**config.mk**
```make
export PLATFORM = ihp-sg13g2
export DESIGN_NAME = knight_rider_scanner
export DESIGN_NICKNAME = d
export VERILOG_FILES = /design/src/rtl/knight_rider_pkg.sv /design/src/rtl/knight_rider_scanner_tick_prescaler.sv /design/src/rtl/knight_rider_scanner.sv
export SDC_FILE = /design/constraint.sdc
export NUM_CORES = 1
export LEC_CHECK = 0
export ABC_AREA = 0
export ABC_CLOCK_PERIOD_IN_PS = 2800
export BUFFER_PORTS_ARGS = -buffer_cell sg13g2_buf_2
export CORE_AREA = 18 18 132 123
export CTS_CLUSTER_SIZE = 6
export DETAILED_ROUTE_END_ITERATION = 10
export DIE_AREA = 0 0 150 141
export HOLD_SLACK_MARGIN = 0.05
export PLACE_DENSITY = 0.7
export SYNTH_ARGS = -nofsm -noshare
export SYNTH_HDL_FRONTEND = slang
export SYNTH_HIERARCHICAL = 1
export SYNTH_SLANG_ARGS = --single-unit
export TNS_END_PERCENT = 1
```
**constraint.sdc**
```tcl
create_clock -name clk1 -period 2.8 [get_ports clk1]
set_clock_uncertainty 0.15 [all_clocks]
set_input_delay 0.28 -clock clk1 [delete_from_list [all_inputs] [get_ports clk1]]
set_output_delay 0.28 -clock clk1 [all_outputs]
set_load 0.005 [all_outputs]
```
**src/rtl/knight_rider_pkg.sv**
```systemverilog
// Shared scanner definitions: state encodings, a width helper and the default
// step rate. The pwm stage reuses these constants.
package knight_rider_pkg;

  // 25 MHz-class clock divided to a visible step rate
  localparam int DEF_TICK_DIV = 25_000_000;

  localparam int ST_W = 5;

  localparam logic [ST_W-1:0] ST_IDLE    = 5'b00001;
  localparam logic [ST_W-1:0] ST_UP      = 5'b00010;
  localparam logic [ST_W-1:0] ST_HOLD_HI = 5'b00100;
  localparam logic [ST_W-1:0] ST_DOWN    = 5'b01000;
  localparam logic [ST_W-1:0] ST_HOLD_LO = 5'b10000;

  typedef enum logic [ST_W-1:0] {
    IDLE    = ST_IDLE,
    UP      = ST_UP,
    HOLD_HI = ST_HOLD_HI,
    DOWN    = ST_DOWN,
    HOLD_LO = ST_HOLD_LO
  } kr_state_t;

  // Bits needed to index v items; never returns less than 1 so a
  // degenerate range still yields a legal vector.
  function automatic int clog2(input int v);
    int r;
    r = 0;
    while ((1 << r) < v) r++;
    return (r < 1) ? 1 : r;
  endfunction

endpackage

```
**src/rtl/knight_rider_scanner_tick_prescaler.sv**
```systemverilog
// Free-running divider: one-cycle tick every TICK_DIV enabled cycles.
// Dropping en clears the count, so a re-enable always starts a full period.
module tick_prescaler #(
  parameter int TICK_DIV = 4,
  parameter int CNT_W    = 32
) (
  input  logic clk1,
  input  logic rst_n,
  input  logic en,
  output logic tick
);

  localparam logic [CNT_W-1:0] CNT_LAST = CNT_W'(TICK_DIV - 1);

  logic [CNT_W-1:0] cnt;

  assign tick = en && (cnt == CNT_LAST);

  // count while enabled, wrap on tick, hold at zero while disabled
  always_ff @(posedge clk1 or negedge rst_n) begin
    if (!rst_n)            cnt <= '0;
    else if (!en || tick)  cnt <= '0;
    else                   cnt <= cnt + CNT_W'(1);
  end

endmodule

```
**src/rtl/knight_rider_scanner.sv**
```systemverilog
// Knight-rider LED scanner: a bright head bounces across N_LEDS outputs,
// optionally dwelling HOLD_STEPS extra steps at each end. The previous head
// position is lit only while pwm_in is high, giving a dimmed trail.
module knight_rider_scanner
  import knight_rider_pkg::*;
#(
  parameter int N_LEDS     = 8,
  parameter int TICK_DIV   = DEF_TICK_DIV,
  parameter int CNT_W      = 32,
  parameter int HOLD_STEPS = 1
) (
  input  logic              clk1,
  input  logic              rst_n,
  input  logic              en,
  input  logic              pwm_in,
  output logic [N_LEDS-1:0] leds,
  output logic              dir,
  output logic              step_pulse
);

  localparam int POS_W  = clog2(N_LEDS);
  localparam int HOLD_W = clog2(HOLD_STEPS + 1);

  localparam logic [POS_W-1:0]  POS_LAST  = POS_W'(N_LEDS - 1);
  localparam logic [POS_W-1:0]  POS_PRE   = POS_W'(N_LEDS - 2);
  localparam logic [POS_W-1:0]  POS_ONE   = POS_W'(1);
  localparam logic [HOLD_W-1:0] HOLD_LAST = HOLD_W'((HOLD_STEPS > 0) ? HOLD_STEPS - 1 : 0);

  kr_state_t          state, state_n;
  logic [POS_W-1:0]   pos, pos_n, prev_pos, prev_n;
  logic [HOLD_W-1:0]  hold_cnt, hold_n;
  logic               dir_n;
  logic               run_en, tick;
  logic [N_LEDS-1:0]  head, tail;

  // Prescaler only runs once the FSM has left IDLE, so the entry cycle
  // never steps and UP always begins with a fresh count.
  assign run_en = en && (state != IDLE);

  tick_prescaler #(
    .TICK_DIV (TICK_DIV),
    .CNT_W    (CNT_W)
  ) u_presc (
    .clk1  (clk1),
    .rst_n (rst_n),
    .en    (run_en),
    .tick  (tick)
  );

  assign head = N_LEDS'(1) << pos;
  assign tail = (N_LEDS'(1) << prev_pos) & {N_LEDS{pwm_in}};

  // next-state, position and dwell bookkeeping; en low aborts to IDLE
  always_comb begin
    state_n = state;
    pos_n   = pos;
    prev_n  = prev_pos;
    hold_n  = hold_cnt;
    if (!en) begin
      state_n = IDLE;
      pos_n   = '0;
      prev_n  = '0;
      hold_n  = '0;
    end else begin
      case (state)
        IDLE: begin
          state_n = UP;
          pos_n   = '0;
          prev_n  = '0;
          hold_n  = '0;
        end
        UP: if (tick) begin
          prev_n = pos;
          pos_n  = pos + POS_ONE;
          if (pos == POS_PRE) state_n = (HOLD_STEPS > 0) ? HOLD_HI : DOWN;
        end
        HOLD_HI: if (tick) begin
          prev_n = pos;
          if (hold_cnt == HOLD_LAST) begin
            state_n = DOWN;
            hold_n  = '0;
          end else begin
            hold_n  = hold_cnt + HOLD_W'(1);
          end
        end
        DOWN: if (tick) begin
          prev_n = pos;
          pos_n  = pos - POS_ONE;
          if (pos == POS_ONE) state_n = (HOLD_STEPS > 0) ? HOLD_LO : UP;
        end
        HOLD_LO: if (tick) begin
          prev_n = pos;
          if (hold_cnt == HOLD_LAST) begin
            state_n = UP;
            hold_n  = '0;
          end else begin
            hold_n  = hold_cnt + HOLD_W'(1);
          end
        end
        default: begin
          state_n = IDLE;
          pos_n   = '0;
          prev_n  = '0;
          hold_n  = '0;
        end
      endcase
    end
  end

  // direction follows the state being entered; IDLE keeps the last value
  always_comb begin
    dir_n = dir;
    case (state_n)
      UP, HOLD_HI:   dir_n = 1'b1;
      DOWN, HOLD_LO: dir_n = 1'b0;
      default:       dir_n = dir;
    endcase
  end

  // FSM and position registers
  always_ff @(posedge clk1 or negedge rst_n) begin
    if (!rst_n) begin
      state    <= IDLE;
      pos      <= '0;
      prev_pos <= '0;
      hold_cnt <= '0;
    end else begin
      state    <= state_n;
      pos      <= pos_n;
      prev_pos <= prev_n;
      hold_cnt <= hold_n;
    end
  end

  // registered LED drive, step strobe and direction; dark while idle or disabled
  always_ff @(posedge clk1 or negedge rst_n) begin
    if (!rst_n) begin
      leds       <= '0;
      dir        <= 1'b1;
      step_pulse <= 1'b0;
    end else begin
      leds       <= (!en || state == IDLE) ? '0 : (head | tail);
      dir        <= dir_n;
      step_pulse <= tick;
    end
  end

endmodule

```
**ihp-sg13g2_excerpts/config.mk**
```make
# Excerpt of ihp-sg13g2/config.mk
# A value set with ?= is a default, which the design's own settings replace.
export DONT_USE_CELLS += \
sg13g2_lgcp_1 \
sg13g2_sighold \
sg13g2_slgcp_1 \
sg13g2_dfrbp_2
export CORE_MARGIN ?= 17.5
export PLACE_DENSITY ?= 0.65
export MIN_ROUTING_LAYER    ?= Metal2
export MAX_ROUTING_LAYER    ?= Metal5
```
**ihp-sg13g2_excerpts/tech.lef**
```lef
# Excerpt of ihp-sg13g2/lef/sg13g2_tech.lef
LAYER Metal1
  TYPE ROUTING ;
  DIRECTION HORIZONTAL ;
  PITCH 0.42 ;
  WIDTH 0.16 ;
END Metal1
LAYER Metal2
  TYPE ROUTING ;
  DIRECTION VERTICAL ;
  PITCH 0.48 ;
  WIDTH 0.20 ;
END Metal2
LAYER Metal3
  TYPE ROUTING ;
  DIRECTION HORIZONTAL ;
  PITCH 0.42 ;
  WIDTH 0.20 ;
END Metal3
LAYER Metal4
  TYPE ROUTING ;
  DIRECTION VERTICAL ;
  PITCH 0.48 ;
  WIDTH 0.20 ;
END Metal4
LAYER Metal5
  TYPE ROUTING ;
  DIRECTION HORIZONTAL ;
  PITCH 0.42 ;
  WIDTH 0.20 ;
END Metal5
# Excerpt of ihp-sg13g2/lef/sg13g2_stdcell.lef
SITE CoreSite
  CLASS CORE ;
  SIZE 0.48 BY 3.78 ;
END CoreSite
```
**ihp-sg13g2_excerpts/setRC.tcl**
```tcl
# Excerpt of ihp-sg13g2/setRC.tcl
# kohm/um and pF/um, for estimates until the routed wires are extracted.
set_layer_rc -layer Metal2 -resistance 2.53519E-03 -capacitance 1.69121E-04
set_layer_rc -layer Metal3 -resistance 1.54329E-03 -capacitance 1.82832E-04
set_layer_rc -layer Metal4 -resistance 6.31424E-04 -capacitance 1.66454E-04
set_layer_rc -layer Metal5 -resistance 6.84051E-04 -capacitance 8.57431E-05
set_wire_rc -signal -resistance 2.07259E-03 -capacitance 1.73072E-04
set_wire_rc -clock -resistance 2.48603E-03 -capacitance 1.44812E-04
```
**ihp-sg13g2_excerpts/cells.lib**
```liberty
/* An excerpt, not the whole library; the values are those that the flow read. Cells: for some kinds
   of gate, the type with the most instances after synthesis (run 1). Some cells of the worst setup
   path after synthesis (run 1) are included. Delay tables are given for some arcs of that path, cut
   to the rows and columns near its slews and loads. Where several tables fit an arc's edges, the
   slowest sets its delay; tables that set no delay on this path are left out. The other tables are
   samples, cut to their first index points. Other cells, attributes and tables are omitted. */
/* ihp-sg13g2/lib/sg13g2_stdcell_typ_1p20V_25C.lib */
library (sg13g2_stdcell_typ_1p20V_25C) {
  delay_model : table_lookup;
  capacitive_load_unit (1,pf);
  leakage_power_unit : "1pW";
  time_unit : "1ns";
  voltage_unit : "1V";
  nom_temperature : 25;
  nom_voltage : 1.2;
  operating_conditions (sg13g2_stdcell_typ_1p20V_25C) {
    process : 1;
    temperature : 25;
    voltage : 1.2;
  }
  power_lut_template (POWER_7x7ds1) {
    variable_1 : input_transition_time;
    variable_2 : total_output_net_capacitance;
  }
  lu_table_template (TIMING_DELAY_7x7ds1) {
    variable_1 : input_net_transition;
    variable_2 : total_output_net_capacitance;
  }
  power_lut_template (passive_POWER_7x1ds1) {
    variable_1 : input_transition_time;
  }
  cell (sg13g2_a21o_2) {
    area : 14.5152;
    pin (X) {
      direction : "output";
      function : "((A1*A2)+B1)";
      max_capacitance : 0.6;
      timing () {
        related_pin : "A1";
        timing_sense : positive_unate;
        timing_type : combinational;
        when : "!B1";
        cell_fall (TIMING_DELAY_7x7ds1) {
          index_1 ("0.0186, 0.0966, 0.174");
          index_2 ("0.001, 0.0468");
          values ( \
            "0.116168, 0.192407", \
            "0.146876, 0.22352", \
            "0.169711, 0.247857" \
          );
        }
      }
    }
    pin (A1) {
      direction : "input";
      capacitance : 0.00289873;
      rise_capacitance : 0.00286464;
      fall_capacitance : 0.00293283;
    }
    pin (A2) {
      direction : "input";
      capacitance : 0.00289238;
      rise_capacitance : 0.00291945;
      fall_capacitance : 0.00286531;
    }
    pin (B1) {
      direction : "input";
      capacitance : 0.00274853;
      rise_capacitance : 0.00279527;
      fall_capacitance : 0.00270179;
    }
  }
  cell (sg13g2_dfrbpq_1) {
    area : 48.9888;
    cell_leakage_power : 510.516;
    pin (Q) {
      direction : "output";
      function : "IQ";
      max_capacitance : 0.3;
      timing () {
        related_pin : "CLK";
        timing_sense : non_unate;
        timing_type : rising_edge;
        cell_rise (TIMING_DELAY_7x7ds1) {
          index_1 ("0.0186, 0.0966");
          index_2 ("0.001, 0.0234");
          values ( \
            "0.156312, 0.221556", \
            "0.193883, 0.259702" \
          );
        }
      }
    }
    pin (CLK) {
      direction : "input";
      capacitance : 0.00276968;
      rise_capacitance : 0.00296935;
      fall_capacitance : 0.00253673;
      internal_power () {
        rise_power (passive_POWER_7x1ds1) {
          index_1 ("0.0186, 0.0966");
          values ( \
            "0.0110468, 0.0106605" \
          );
        }
      }
    }
    pin (D) {
      direction : "input";
      capacitance : 0.00141962;
      rise_capacitance : 0.00140953;
      fall_capacitance : 0.00142972;
    }
    pin (RESET_B) {
      direction : "input";
      capacitance : 0.00508666;
      rise_capacitance : 0.00509659;
      fall_capacitance : 0.00507838;
    }
    ff (IQ,IQN) {
      clear : "RESET_B'";
      clocked_on : "CLK";
      next_state : "D";
    }
  }
  cell (sg13g2_inv_1) {
    area : 5.4432;
    pin (Y) {
      direction : "output";
      function : "!(A)";
      max_capacitance : 0.3;
      timing () {
        related_pin : "A";
        timing_sense : negative_unate;
        timing_type : combinational;
        cell_rise (TIMING_DELAY_7x7ds1) {
          index_1 ("0.0186, 0.0966, 0.174");
          index_2 ("0.001, 0.0234");
          values ( \
            "0.0205647, 0.0848969", \
            "0.0398334, 0.127379", \
            "0.0494593, 0.16103" \
          );
        }
      }
    }
    pin (A) {
      direction : "input";
      capacitance : 0.00286745;
      rise_capacitance : 0.0029192;
      fall_capacitance : 0.00281571;
    }
  }
  cell (sg13g2_nand3_1) {
    area : 9.072;
    pin (Y) {
      direction : "output";
      function : "!(A*B*C)";
      max_capacitance : 0.3;
      timing () {
        related_pin : "C";
        timing_sense : negative_unate;
        timing_type : combinational;
        cell_fall (TIMING_DELAY_7x7ds1) {
          index_1 ("0.0186, 0.0966");
          index_2 ("0.001, 0.0234, 0.039");
          values ( \
            "0.0571511, 0.192513, 0.285443", \
            "0.0828929, 0.223763, 0.317191" \
          );
        }
      }
    }
    pin (A) {
      direction : "input";
      capacitance : 0.00287977;
      rise_capacitance : 0.00291574;
      fall_capacitance : 0.0028438;
    }
    pin (B) {
      direction : "input";
      capacitance : 0.00300949;
      rise_capacitance : 0.00311491;
      fall_capacitance : 0.00290407;
    }
    pin (C) {
      direction : "input";
      capacitance : 0.00297917;
      rise_capacitance : 0.00310025;
      fall_capacitance : 0.00285809;
    }
  }
  cell (sg13g2_nand4_1) {
    area : 10.8864;
    cell_leakage_power : 91.5718;
    pin (Y) {
      direction : "output";
      function : "!(A*B*C*D)";
      max_capacitance : 0.3;
      internal_power () {
        related_pin : "D";
        rise_power (POWER_7x7ds1) {
          index_1 ("0.0186, 0.0966, 0.174");
          index_2 ("0.001, 0.0234, 0.039");
          values ( \
            "0.00263713, 0.00259477, 0.00259175", \
            "0.00240867, 0.00250077, 0.00244315", \
            "0.00243424, 0.00243788, 0.00246648" \
          );
        }
      }
    }
    pin (A) {
      direction : "input";
      capacitance : 0.00287103;
      rise_capacitance : 0.00290247;
      fall_capacitance : 0.00283958;
    }
    pin (B) {
      direction : "input";
      capacitance : 0.00301034;
      rise_capacitance : 0.00310698;
      fall_capacitance : 0.00291369;
    }
    pin (C) {
      direction : "input";
      capacitance : 0.00302907;
      rise_capacitance : 0.00313842;
      fall_capacitance : 0.00291972;
    }
    pin (D) {
      direction : "input";
      capacitance : 0.00299934;
      rise_capacitance : 0.00312127;
      fall_capacitance : 0.00287742;
    }
  }
  cell (sg13g2_nor2_1) {
    area : 7.2576;
    cell_leakage_power : 82.9235;
    pin (Y) {
      direction : "output";
      function : "!(A+B)";
      max_capacitance : 0.3;
    }
    pin (A) {
      direction : "input";
      capacitance : 0.00304068;
      rise_capacitance : 0.00301218;
      fall_capacitance : 0.00306918;
    }
    pin (B) {
      direction : "input";
      capacitance : 0.00291906;
      rise_capacitance : 0.00299277;
      fall_capacitance : 0.00284534;
    }
  }
  cell (sg13g2_or2_1) {
    area : 9.072;
    pin (X) {
      direction : "output";
      function : "(A+B)";
      max_capacitance : 0.3;
      timing () {
        related_pin : "B";
        timing_sense : positive_unate;
        timing_type : combinational;
        cell_fall (TIMING_DELAY_7x7ds1) {
          index_1 ("0.0186, 0.0966");
          index_2 ("0.001, 0.0234");
          values ( \
            "0.0860163, 0.150795", \
            "0.117977, 0.183621" \
          );
        }
      }
    }
    pin (A) {
      direction : "input";
      capacitance : 0.00246875;
      rise_capacitance : 0.0024593;
      fall_capacitance : 0.00247819;
    }
    pin (B) {
      direction : "input";
      capacitance : 0.00229712;
      rise_capacitance : 0.00234896;
      fall_capacitance : 0.00224527;
    }
  }
}
```
# == Use of the excerpt's cells after synthesis (run 1) ==
# synth_cell_usage
cell_type,count,area_um2
dfrbpq_1,53,2596.4
nor2_1,27,196.0
nand4_1,24,261.3
nand3_1,21,190.5
inv_1,17,92.5
or2_1,2,18.1
a21o_2,1,14.5
types not in the excerpt (26),199,2293.1
all cells,344,5662.5

# == Cell delays on the worst setup path before layout (run 1) ==
# No wires, ideal clock.
# synth_launch
path_kind,flip-flop to flip-flop
launch_clk_at_ns,0.0000
# synth_arcs
cell_type,pins,edge_in_out,input_transition_ns,output_load_pF,arc_delay_ns
dfrbpq_1,CLK -> Q,rise -> rise,0.0000,0.0201,0.2027
buf_8,A -> X,rise -> rise,0.0903,0.0319,0.1029
nor2_1,B -> Y,rise -> fall,0.0324,0.0145,0.0594
nand2_1,B -> Y,fall -> rise,0.0552,0.0035,0.0467
o21ai_1,A2 -> Y,rise -> fall,0.0351,0.0026,0.0510
buf_2,A -> X,fall -> fall,0.0385,0.0266,0.1048
inv_1,A -> Y,fall -> rise,0.0532,0.0076,0.0510
nor2b_1,B_N -> Y,rise -> rise,0.0450,0.0062,0.1140
nand3_1,C -> Y,rise -> fall,0.0753,0.0057,0.1053
nor4_2,B -> Y,fall -> rise,0.0943,0.0117,0.1955
buf_2,A -> X,rise -> rise,0.1649,0.0312,0.1626
buf_2,A -> X,rise -> rise,0.0770,0.0261,0.1229
inv_1,A -> Y,rise -> fall,0.0652,0.0236,0.1000
a21o_2,A1 -> X,fall -> fall,0.0840,0.0113,0.1592
or2_1,B -> X,fall -> fall,0.0432,0.0032,0.1023
o21ai_1,A2 -> Y,fall -> rise,0.0288,0.0014,0.0652
# synth_path_end
arrival_time_ns,1.7458
required_time_ns,2.5236
path_slack_ns,0.7778

==> flow_summary.ini, run 1 <==
[yosys]
synth_top_area_share_pct = 45.9
synth_area_per_cell_um2 = 16.5
synth_seq_area_share_pct = 45.9
synthDistinctLibCells = 33
postSynthNetCount = 348
synth_area_leader_cell = dfrbpq_1
synthCells = 344
yosysWarnings = 4
yosysMostFrequentCell = dfrbpq_1
synthTopCellsByCount = dfrbpq_1 (53), nor2_1 (27), nand4_1 (24), nand3_1 (21)
ys.flop_type = dfrbpq_1
synth_top_cells_by_area = dfrbpq_1 (46%), nand4_1 (4.6%), a221oi_1 (4.4%), nor2_1 (3.5%), or3_1 (3.4%)
ys_ff_latch = 53
syn_area_um2 = 5660

[final_layout]
drive_above_1_share_pct = 7.69
fin_util_pct = 50.0
nets = 380
area_growth_pct = 2.50
num_antenna_cells = 0
seq_area_um2 = 2600
fillers = 680
multi_input_area_um2 = 2620

[timing]
fin_hold_ws_ps = 143
fmax_mhz = 495
maxSlewViolCount = 0
finalHoldViolations = 0
min_period_ps = 2020
setup_viol = 0
setup_ws_ps = 780
drv_fanout = 0
relSlewSlack_pct = 84.8
tightest_slew_ps = 380
setup_tns_ps = 0
fin_crit_sh_pct = 72.1
grt_setup_unrepaired = false

[clocking]
tritoncts = done
cts_buffer_depth = 2
hold_buffers = 0
numCtsBuffers = 9
cts_resized = 0
insertion_delay_ps = 230
htree_levels = 3
cts_sinks = 53
postCtsSetupBuffers = 0
root_buffer = buf_4
cts.clk_slew.worst_paths_ps = 50

[worst_setup_path]
max_stage_delay_ps = 260
critical_path_required_ps = 2760
start_kind = register
critPathKind = reg2reg
arrival_ps = 1980
reg2reg_depth = 12
path_max_fanout = 8
crit_chain = nor2_1, nand2_1, o21ai_1, inv_1, nor2b_1, nand3_1, nor4_2, buf_1, inv_1, a21o_2, or2_1, o21ai_1
cp.depth = 12
path_buf_inv = 3
crit_path_end_kind = register
cp_top_family = simple AND/OR/NAND/NOR gates
cp_slowest_cell = dfrbpq_1

[routing]
vias = 2607
postRouteAntennaNets = 0
highest_layer = Metal4
viasPerCell = 6.92
first_pass_iters = 4
route.metal4.wl_um = 159
drtIter0Drc = 180
routed-wl-metal3_um = 3820
wl_um = 9120
drc_errors = 0
metal2Wirelength_um = 5140
wl_per_cell_um = 24.2

[floorplan]
die_w_um = 150
num_io_pins = 14
core_um2 = 11600
initial_core_util_pct = 48.8
fp.dieArea_um2 = 21200
die_h_um = 141
nWellTaps = 0
num_rows = 27

[power]
seq_power_share_pct = 73.9
p_int_mw = 1.18
p_switching_uw = 225
power_frac_comb_pct = 5.7
ir_drop_v = 0.00337
power_density_nw_per_um2 = 242
leakage_nw = 380
swShare_pct = 16.0
clock_power_share_pct = 20.4

[global_route]
grt_pass1_wl_um = 14800
grt_start_max_net_pins = 9
grt_usage_pct = 6.05
grt-ovfl-total = 0
grt_pass1_vias = 2515
antenna_found_initial = 0

[placed_design]
place.gp.congestion = 0.458
portBuffers = 13
dpl.hpwl_um = 6770
pre_cts_ws_ps = 830

[flow_run]
max-cap-violations = 0

[outcome]
outcome = finished, final reports clean

[min_path]
hp-class = in2async
==> metrics by stage <==
stage	cell area, um^2	power [mW]	cells
final	5800	1.41	377
after global routing	5800	1.46	377
after CTS	5800	1.42	377
after detailed placement	5660	1.13	365
after global placement	5660	1.13	365
after floorplan	5660	1.11	344
==> worst reg2reg max path, delay by kind of cell (launching register included) <==
family / cells / stage delay (ps)
compound gates: 3 / 330
buf+inv: 3 / 420
flops: 1 / 260
simple gates: 6 / 740
==> layout make-up <==
class	instances	area share, %
timing repair buffer	45	6.03
clock inverter	3	0.281
inverter	17	1.59
sequential	53	44.7
clock buffer	9	2.25
multi-input combinational	250	45.1
==> final timing paths <==
| check | endpoint | startpoint | slack (ps) |
|---|---|---|---|
| setup / recovery | pos[2]$_DFFE_PN0P_ | state[3]$_DFF_PN0_ | 780 |
| hold / removal | pos[1]$_DFFE_PN0P_ | rst_n | 140 |
| setup reg to reg | pos[2]$_DFFE_PN0P_ | state[3]$_DFF_PN0_ | 780 |
| hold reg to reg | dir$_DFFE_PN1P_ | dir$_DFFE_PN1P_ | 180 |
| max in group asynchronous | u_presc/cnt[29]$_DFF_PN0_ | rst_n | 1610 |
| min in group clk1 | state[4]$_DFF_PN0_ | en | 140 |
==> cell families (layout without fill, tap and decap cells) <==
group,Yosys count,in the layout,synth area share (%)
compound gates,63,63,12.2
flops,53,53,45.9
xor+xnor,16,16,4.10
mux,1,1,0.320
simple gates,170,170,29.6
buf+inv,41,74,7.91
==> flip-flops by register name (all words and copies together) (netlist names) <==
| register | count |
|---|---|
| u_presc/cnt | 32 |
| leds | 8 |
| state | 5 |
| pos | 3 |
| prev_pos | 3 |
| dir | 1 |
| step_pulse | 1 |
==> layout by cell type, fill, tap and decap left out <==
| cell type | instances |
|---|---|
| buf_4 | 9 |
| and2_1 | 9 |
| a221oi_1 | 17 |
| buf_1 | 32 |
| nor2b_2 | 1 |
| nand3b_1 | 2 |
| a21o_2 | 1 |
| or2_1 | 2 |
| buf_2 | 13 |
| nor4_2 | 2 |
| nor4_1 | 5 |
| nor3_1 | 20 |
| and3_1 | 4 |
| nand4_1 | 24 |
| a21o_1 | 3 |
| o21ai_1 | 20 |
| nand2_1 | 17 |
| nor2_1 | 27 |
| nand3_1 | 21 |
| nor3_2 | 2 |
| a22oi_1 | 7 |
| nor2b_1 | 11 |
| dfrbpq_1 | 53 |
| and4_1 | 7 |
| mux2_1 | 1 |
| inv_1 | 20 |
| nor2_2 | 1 |
| xor2_1 | 5 |
| xnor2_1 | 11 |
| or3_1 | 15 |
| a21oi_1 | 15 |
==> power by group through the flow <==
stage,clock network (mW),registers [mW],logic [mW]
after floorplan,0,1.05,0.0591
after global placement,0,1.06,0.0787
after detailed placement,0,1.06,0.0798
after CTS,0.299,1.04,0.0799
after global routing,0.327,1.04,0.0888
final,0.287,1.04,0.0798
==> routing by layer <==
layer	track usage (%)	vias to the layer above
Metal1	-	1367
Metal2	15.6	1195
Metal3	9.24	45
Metal4	0	0
Metal5	0	-
Power figures use the tool's default switching activity.
==> run 2, diff against run 1 <==
--- a/config.mk
+++ b/config.mk
@@ -6,14 +6,14 @@
 export NUM_CORES = 1
 export LEC_CHECK = 0
 export ABC_AREA = 0
-export ABC_CLOCK_PERIOD_IN_PS = 2800
+export ABC_CLOCK_PERIOD_IN_PS = 1700
 export BUFFER_PORTS_ARGS = -buffer_cell sg13g2_buf_2
 export CORE_AREA = 18 18 132 123
 export CTS_CLUSTER_SIZE = 6
 export DETAILED_ROUTE_END_ITERATION = 10
 export DIE_AREA = 0 0 150 141
 export HOLD_SLACK_MARGIN = 0.05
-export PLACE_DENSITY = 0.7
+export PLACE_DENSITY = 0.72
 export SYNTH_ARGS = -nofsm -noshare
 export SYNTH_HDL_FRONTEND = slang
 export SYNTH_HIERARCHICAL = 1
==> constraint.sdc (replaced) <==
create_clock -name clk1 -period 1.7 [get_ports clk1]
set_clock_uncertainty 0.15 [all_clocks]
set_input_delay 0.17 -clock clk1 [delete_from_list [all_inputs] [get_ports clk1]]
set_output_delay 0.17 -clock clk1 [all_outputs]
set_load 0.005 [all_outputs]
==> flow_summary.ini, run 2 (synthesis results as in run 1) <==
[outcome]
outcome = finished, final reports clean

[floorplan]
die_w_um = 150
core_um2 = 11600
num_io_pins = 14
die_h_um = 141
initial_core_util_pct = 48.8
num_rows = 27
fp.dieArea_um2 = 21200
nWellTaps = 0

[min_path]
min_path_cells = 4
hp-class = in2reg
min_to = u_presc/cnt[31]$_DFF_PN0_
hold_start = en

[routing]
metal2Wirelength_um = 5580
wl_per_cell_um = 24.1
drtIter0Drc = 206
route.metal4.wl_um = 259
postRouteAntennaNets = 0
first_pass_iters = 4
vias = 2735
wl_um = 9840
viasPerCell = 6.70
drc_errors = 0
routed-wl-metal3_um = 4010

[power]
ir_drop_v = 0.00761
power_density_nw_per_um2 = 385
leakage_nw = 364

[worst_setup_path]
cp_top_family = simple AND/OR/NAND/NOR gates
cp_slowest_cell = dfrbpq_2
timing.rr.end = dir$_DFFE_PN1P_
reg2reg_depth = 13
max_stage_delay_ps = 220
start_kind = register
r2r_setup_slack_ps = 40
cp_common_cell = o21ai_1
crit_chain = nor2_2, nand2_2, o21ai_1, inv_2, nor2b_2, nand3_1, nor4_2, buf_4, buf_2, nor3_1, a21oi_1, o21ai_1, mux2_1
path_buf_inv = 3
arrival_ps = 1640
crit_path_end_kind = register
reg2reg_from = state[4]$_DFF_PN0_
critical_path_required_ps = 1680
path_max_fanout = 6
critPathKind = reg2reg

[clocking]
tritoncts = done
numCtsBuffers = 9
cts_buffer_depth = 2
cts_sinks = 53
cts.clk_slew.worst_paths_ps = 50
insertion_delay_ps = 230
root_buffer = buf_4
htree_levels = 3

[global_route]
grt_pass1_vias = 2701
grt_start_max_net_pins = 9
grt_usage_pct = 6.36
grt-ovfl-total = 0
antenna_found_initial = 0
grt_pass1_wl_um = 15900

[timing]
fin_hold_ws_ps = 71.1
relSlewSlack_pct = 86.1
grt_setup_unrepaired = true
finalHoldViolations = 0
maxSlewViolCount = 0
drv_fanout = 0
min_period_ps = 1660
setup_ws_ps = 37.6
tightest_slew_ps = 349
fmax_mhz = 602
fin_crit_sh_pct = 97.8
setup_viol = 0

[placed_design]
dp.cells = 384
portBuffers = 13
dpl.hpwl_um = 7170
pre_cts_ws_ps = -0.435
dpl_cell_area_um2 = 5830
place.gp.congestion = 0.461

[flow_run]
max-cap-violations = 0

[final_layout]
drive_above_1_share_pct = 12.0
reg.largest.list = u_presc/cnt (32), leds (8), state (5)
largest_reg_flops = 32
nets = 407
num_antenna_cells = 0
design_area_um2 = 6130
layout.cells.non_filler = 408
most-common-layout-cells = buf_1 (55), dfrbpq_1 (49), nor2_1 (26)
layout_commonest_cell = buf_1
top_register = u_presc/cnt
area_growth_pct = 8.33
fillers = 661
==> run 2: cell count changes in the layout (fill, tap and decap cells not counted), moves of 2 or more <==
cell,change
dfrbpq_2,+4
dfrbpq_1,-4
nor3_2,+2
buf_1,+23
nor4_1,-2
dlygate4sd3_1,+2
buf_4,+2
nor2b_1,-2
nor3_1,-2
nor2b_2,+2
inv_1,-2
buf_2,+4
nor4_2,+2
==> run 2: metal layers <==
layer   global-route usage [%]  share of wire (%)  up-vias
Metal5                       0                  0        -
Metal4                       0                2.6        0
Metal3                    9.39                 41       59
Metal2                    16.8                 57     1251
Metal1                       -                  -     1425
==> run 2: per-stage QoR <==
stage	power, mW	setup TNS (ps)	util (%)
5_1_grt	2.43	-308	52.8
4_1_cts	2.37	0	52.0
3_5_place_dp	1.88	-0.435	50.2
6_report	2.36	0	52.8
2_1_floorplan	1.84	-389	-
3_3_place_gp	1.87	0	50.2
==> run 2: cell type report <==
type / count / area [um^2] / share of cell area (%)
inverters: 17 / 99.8 / 1.63
clock buffers: 13 / 160 / 2.60
flip-flops and latches: 53 / 2600 / 42.4
multi-input cells: 250 / 2670 / 43.5
repair buffers: 72 / 586 / 9.55
clock inverters: 3 / 16.3 / 0.266
==> run 2: repair_timing <==
action                                  CTS  global route
endpoints found under the setup margin    2            18
hold endpoints to repair                  4             0
gates resized for setup                   1             8
setup buffers                             0             6
pin swaps                                 0             7
hold buffers                              2             0
==> run 2: where the power goes <==
group	switching [mW]	internal, mW
registers	0.0110	1.70
clock network	0.276	0.227
logic	0.0937	0.0516
==> run 2: worst register-to-register path: stages, from the launching register on <==
cell and delay [ps]:
dfrbpq_2 220, nor2_2 60, nand2_2 30, o21ai_1 80, inv_2 50, nor2b_2 110
nand3_1 100, nor4_2 180, buf_4 170, buf_2 100, nor3_1 40, a21oi_1 80
o21ai_1 70, mux2_1 110
==> run 2: worst max-delay path by stage <==
stage                              from                 end  slack, ps  cells after the start
3_5_place_dp         state[4]$_DFF_PN0_     dir$_DFFE_PN1P_       -0.4                     13
5_1_grt              state[3]$_DFF_PN0_  state[3]$_DFF_PN0_        -70                     12
2_1_floorplan        state[2]$_DFF_PN0_  pos[2]$_DFFE_PN0P_        -80                     15
6_report             state[4]$_DFF_PN0_     dir$_DFFE_PN1P_         40                     13
3_3_place_gp   u_presc/cnt[6]$_DFF_PN0_     dir$_DFFE_PN1P_         50                      9
4_1_cts              state[4]$_DFF_PN0_     dir$_DFFE_PN1P_         30                     13
==> run 3, diff against run 2 <==
--- a/config.mk
+++ b/config.mk
@@ -6,14 +6,14 @@
 export NUM_CORES = 1
 export LEC_CHECK = 0
 export ABC_AREA = 0
-export ABC_CLOCK_PERIOD_IN_PS = 1700
+export ABC_CLOCK_PERIOD_IN_PS = 1900
 export BUFFER_PORTS_ARGS = -buffer_cell sg13g2_buf_2
 export CORE_AREA = 18 18 132 123
 export CTS_CLUSTER_SIZE = 6
 export DETAILED_ROUTE_END_ITERATION = 10
 export DIE_AREA = 0 0 150 141
 export HOLD_SLACK_MARGIN = 0.05
-export PLACE_DENSITY = 0.72
+export PLACE_DENSITY = 0.7
 export SYNTH_ARGS = -nofsm -noshare
 export SYNTH_HDL_FRONTEND = slang
 export SYNTH_HIERARCHICAL = 1
==> constraint.sdc (replaced) <==
create_clock -name clk1 -period 1.9 [get_ports clk1]
set_clock_uncertainty 0.15 [all_clocks]
set_input_delay 0.19 -clock clk1 [delete_from_list [all_inputs] [get_ports clk1]]
set_output_delay 0.19 -clock clk1 [all_outputs]
set_load 0.005 [all_outputs]
==> flow_summary.ini, run 3 (synthesis results as in run 1) <==
[outcome]
outcome = finished, final reports clean

[routing]
postRouteAntennaNets = 0
wl_um = 9490
first_pass_iters = 5
viasPerCell = 6.96
metal2Wirelength_um = 5090
highest_layer = Metal4
routed-wl-metal3_um = 3990
vias = 2744
wl_per_cell_um = 24.1
drtIter0Drc = 284
drc_errors = 0
route.metal4.wl_um = 408

[timing]
fin_hold_ws_ps = 97.7
min_period_ps = 1750
finalHoldViolations = 0
setup_viol = 0
maxSlewViolCount = 0
grt_setup_unrepaired = false
drv_fanout = 0
relSlewSlack_pct = 85.2
setup_tns_ps = 0
tightest_slew_ps = 372
fmax_mhz = 570
fin_crit_sh_pct = 92.3

[worst_setup_path]
path_max_fanout = 8
timing.rr.end = pos[2]$_DFFE_PN0P_
cp.depth = 12
crit_path_end_kind = register
reg2reg_from = state[3]$_DFF_PN0_
reg2reg_depth = 12
start_kind = register
max_stage_delay_ps = 220
crit_chain = nor2_1, nand2_1, o21ai_1, inv_1, nor2b_2, nand3_1, nor4_2, buf_1, inv_2, a21o_2, or2_1, o21ai_1
r2r_setup_slack_ps = 150
cp_common_cell = o21ai_1
critPathKind = reg2reg
path_buf_inv = 3
cp_slowest_cell = dfrbpq_2
arrival_ps = 1710
cp_top_family = simple AND/OR/NAND/NOR gates
critical_path_required_ps = 1860

[power]
leakage_nw = 373
swShare_pct = 15.8
clock_power_share_pct = 21.1
p_int_mw = 1.77
power_density_nw_per_um2 = 353
totalPowerFinal_mw = 2.10
ir_drop_v = 0.00358
power_frac_comb_pct = 5.9
p_switching_uw = 331
seq_power_share_pct = 73.1

[final_layout]
largest_reg_flops = 32
nets = 393
num_antenna_cells = 0
reg.largest.list = u_presc/cnt (32), leds (8), state (5)
area_growth_pct = 5.09
drive_above_1_share_pct = 9.14
most-common-layout-cells = dfrbpq_1 (49), buf_1 (47), nor2_1 (27)
layout.cells.non_filler = 394
layout_commonest_cell = dfrbpq_1
fin_util_pct = 51.3
top_register = u_presc/cnt

[global_route]
grt_pass1_wl_um = 16000
grt_pass1_vias = 2683
grt-ovfl-total = 0
grt_usage_pct = 6.45
grt_start_max_net_pins = 9
antenna_found_initial = 0

[floorplan]
die_h_um = 141
num_io_pins = 14
die_w_um = 150
fp.dieArea_um2 = 21200
num_rows = 27
nWellTaps = 0
initial_core_util_pct = 48.8
core_um2 = 11600

[clocking]
root_buffer = buf_4
tritoncts = done
cts_sinks = 53
cts.clk_slew.worst_paths_ps = 50
cts_buffer_depth = 2
numCtsBuffers = 9
htree_levels = 3
insertion_delay_ps = 230

[placed_design]
place.gp.congestion = 0.451
portBuffers = 13
dp.cells = 375
dpl.hpwl_um = 7050

[min_path]
hp-class = in2reg
hold_start = en
min_to = pos[2]$_DFFE_PN0P_
min_path_cells = 4

[flow_run]
max-cap-violations = 0
-- run 3: cell count changes in the layout (fill, tap and decap cells not counted), sizes merged --
cell / change
buf: -13
dlygate4sd3: -1
-- run 3: tightest hold or removal path, cell delays in order --
cell,delay [ps]
buf_2,70
inv_1,50
or2_1,80
o21ai_1,50
-- run 3: layout make-up --
cell class	instances	area, um^2
clock inverter	3	16.3
fill	673	5660
timing repair buffer	58	455
multi-input combinational	250	2620
clock buffer	13	160
sequential	53	2600
inverter	17	94.3
-- run 3: worst max path at each step --
stage / start / end / slack, ps
after global placement: state[3]$_DFF_PN0_ / state[1]$_DFF_PN0_ / 230
after detailed placement: state[3]$_DFF_PN0_ / pos[1]$_DFFE_PN0P_ / 140
after CTS: state[3]$_DFF_PN0_ / pos[1]$_DFFE_PN0P_ / 120
after floorplan: state[3]$_DFF_PN0_ / pos[1]$_DFFE_PN0P_ / 10
final: state[3]$_DFF_PN0_ / pos[2]$_DFFE_PN0P_ / 150
after global routing: state[3]$_DFF_PN0_ / pos[1]$_DFFE_PN0P_ / 10
-- run 3: timing repair --
item | in CTS | in global routing
resized for setup | 0 | 5
setup buffers | 0 | 2
endpoints found under the hold margin | 2 | 0
setup endpoints to repair | 0 | 4
hold buffers | 1 | 0
-- run 3: power groups by stage --
stage,Clock (mW),Combinational [mW],Sequential [mW]
final,0.443,0.123,1.53
after global routing,0.503,0.139,1.53
after CTS,0.460,0.123,1.53
after detailed placement,0,0.121,1.56
after global placement,0,0.120,1.55
after floorplan,0,0.0871,1.55
-- run 3: routing by layer --
layer   vias to the layer above  track usage (%)
Metal5                        -                0
Metal2                     1269             16.9
Metal4                        0                0
Metal3                       83             9.64
Metal1                     1392                -
-- run 3: per-stage QoR --
stage,cell area (um^2),setup slack (ps)
final,5950,145
after global routing,5950,13.2
after CTS,5930,115
after detailed placement,5730,136
after global placement,5730,226
after floorplan,5680,14.5
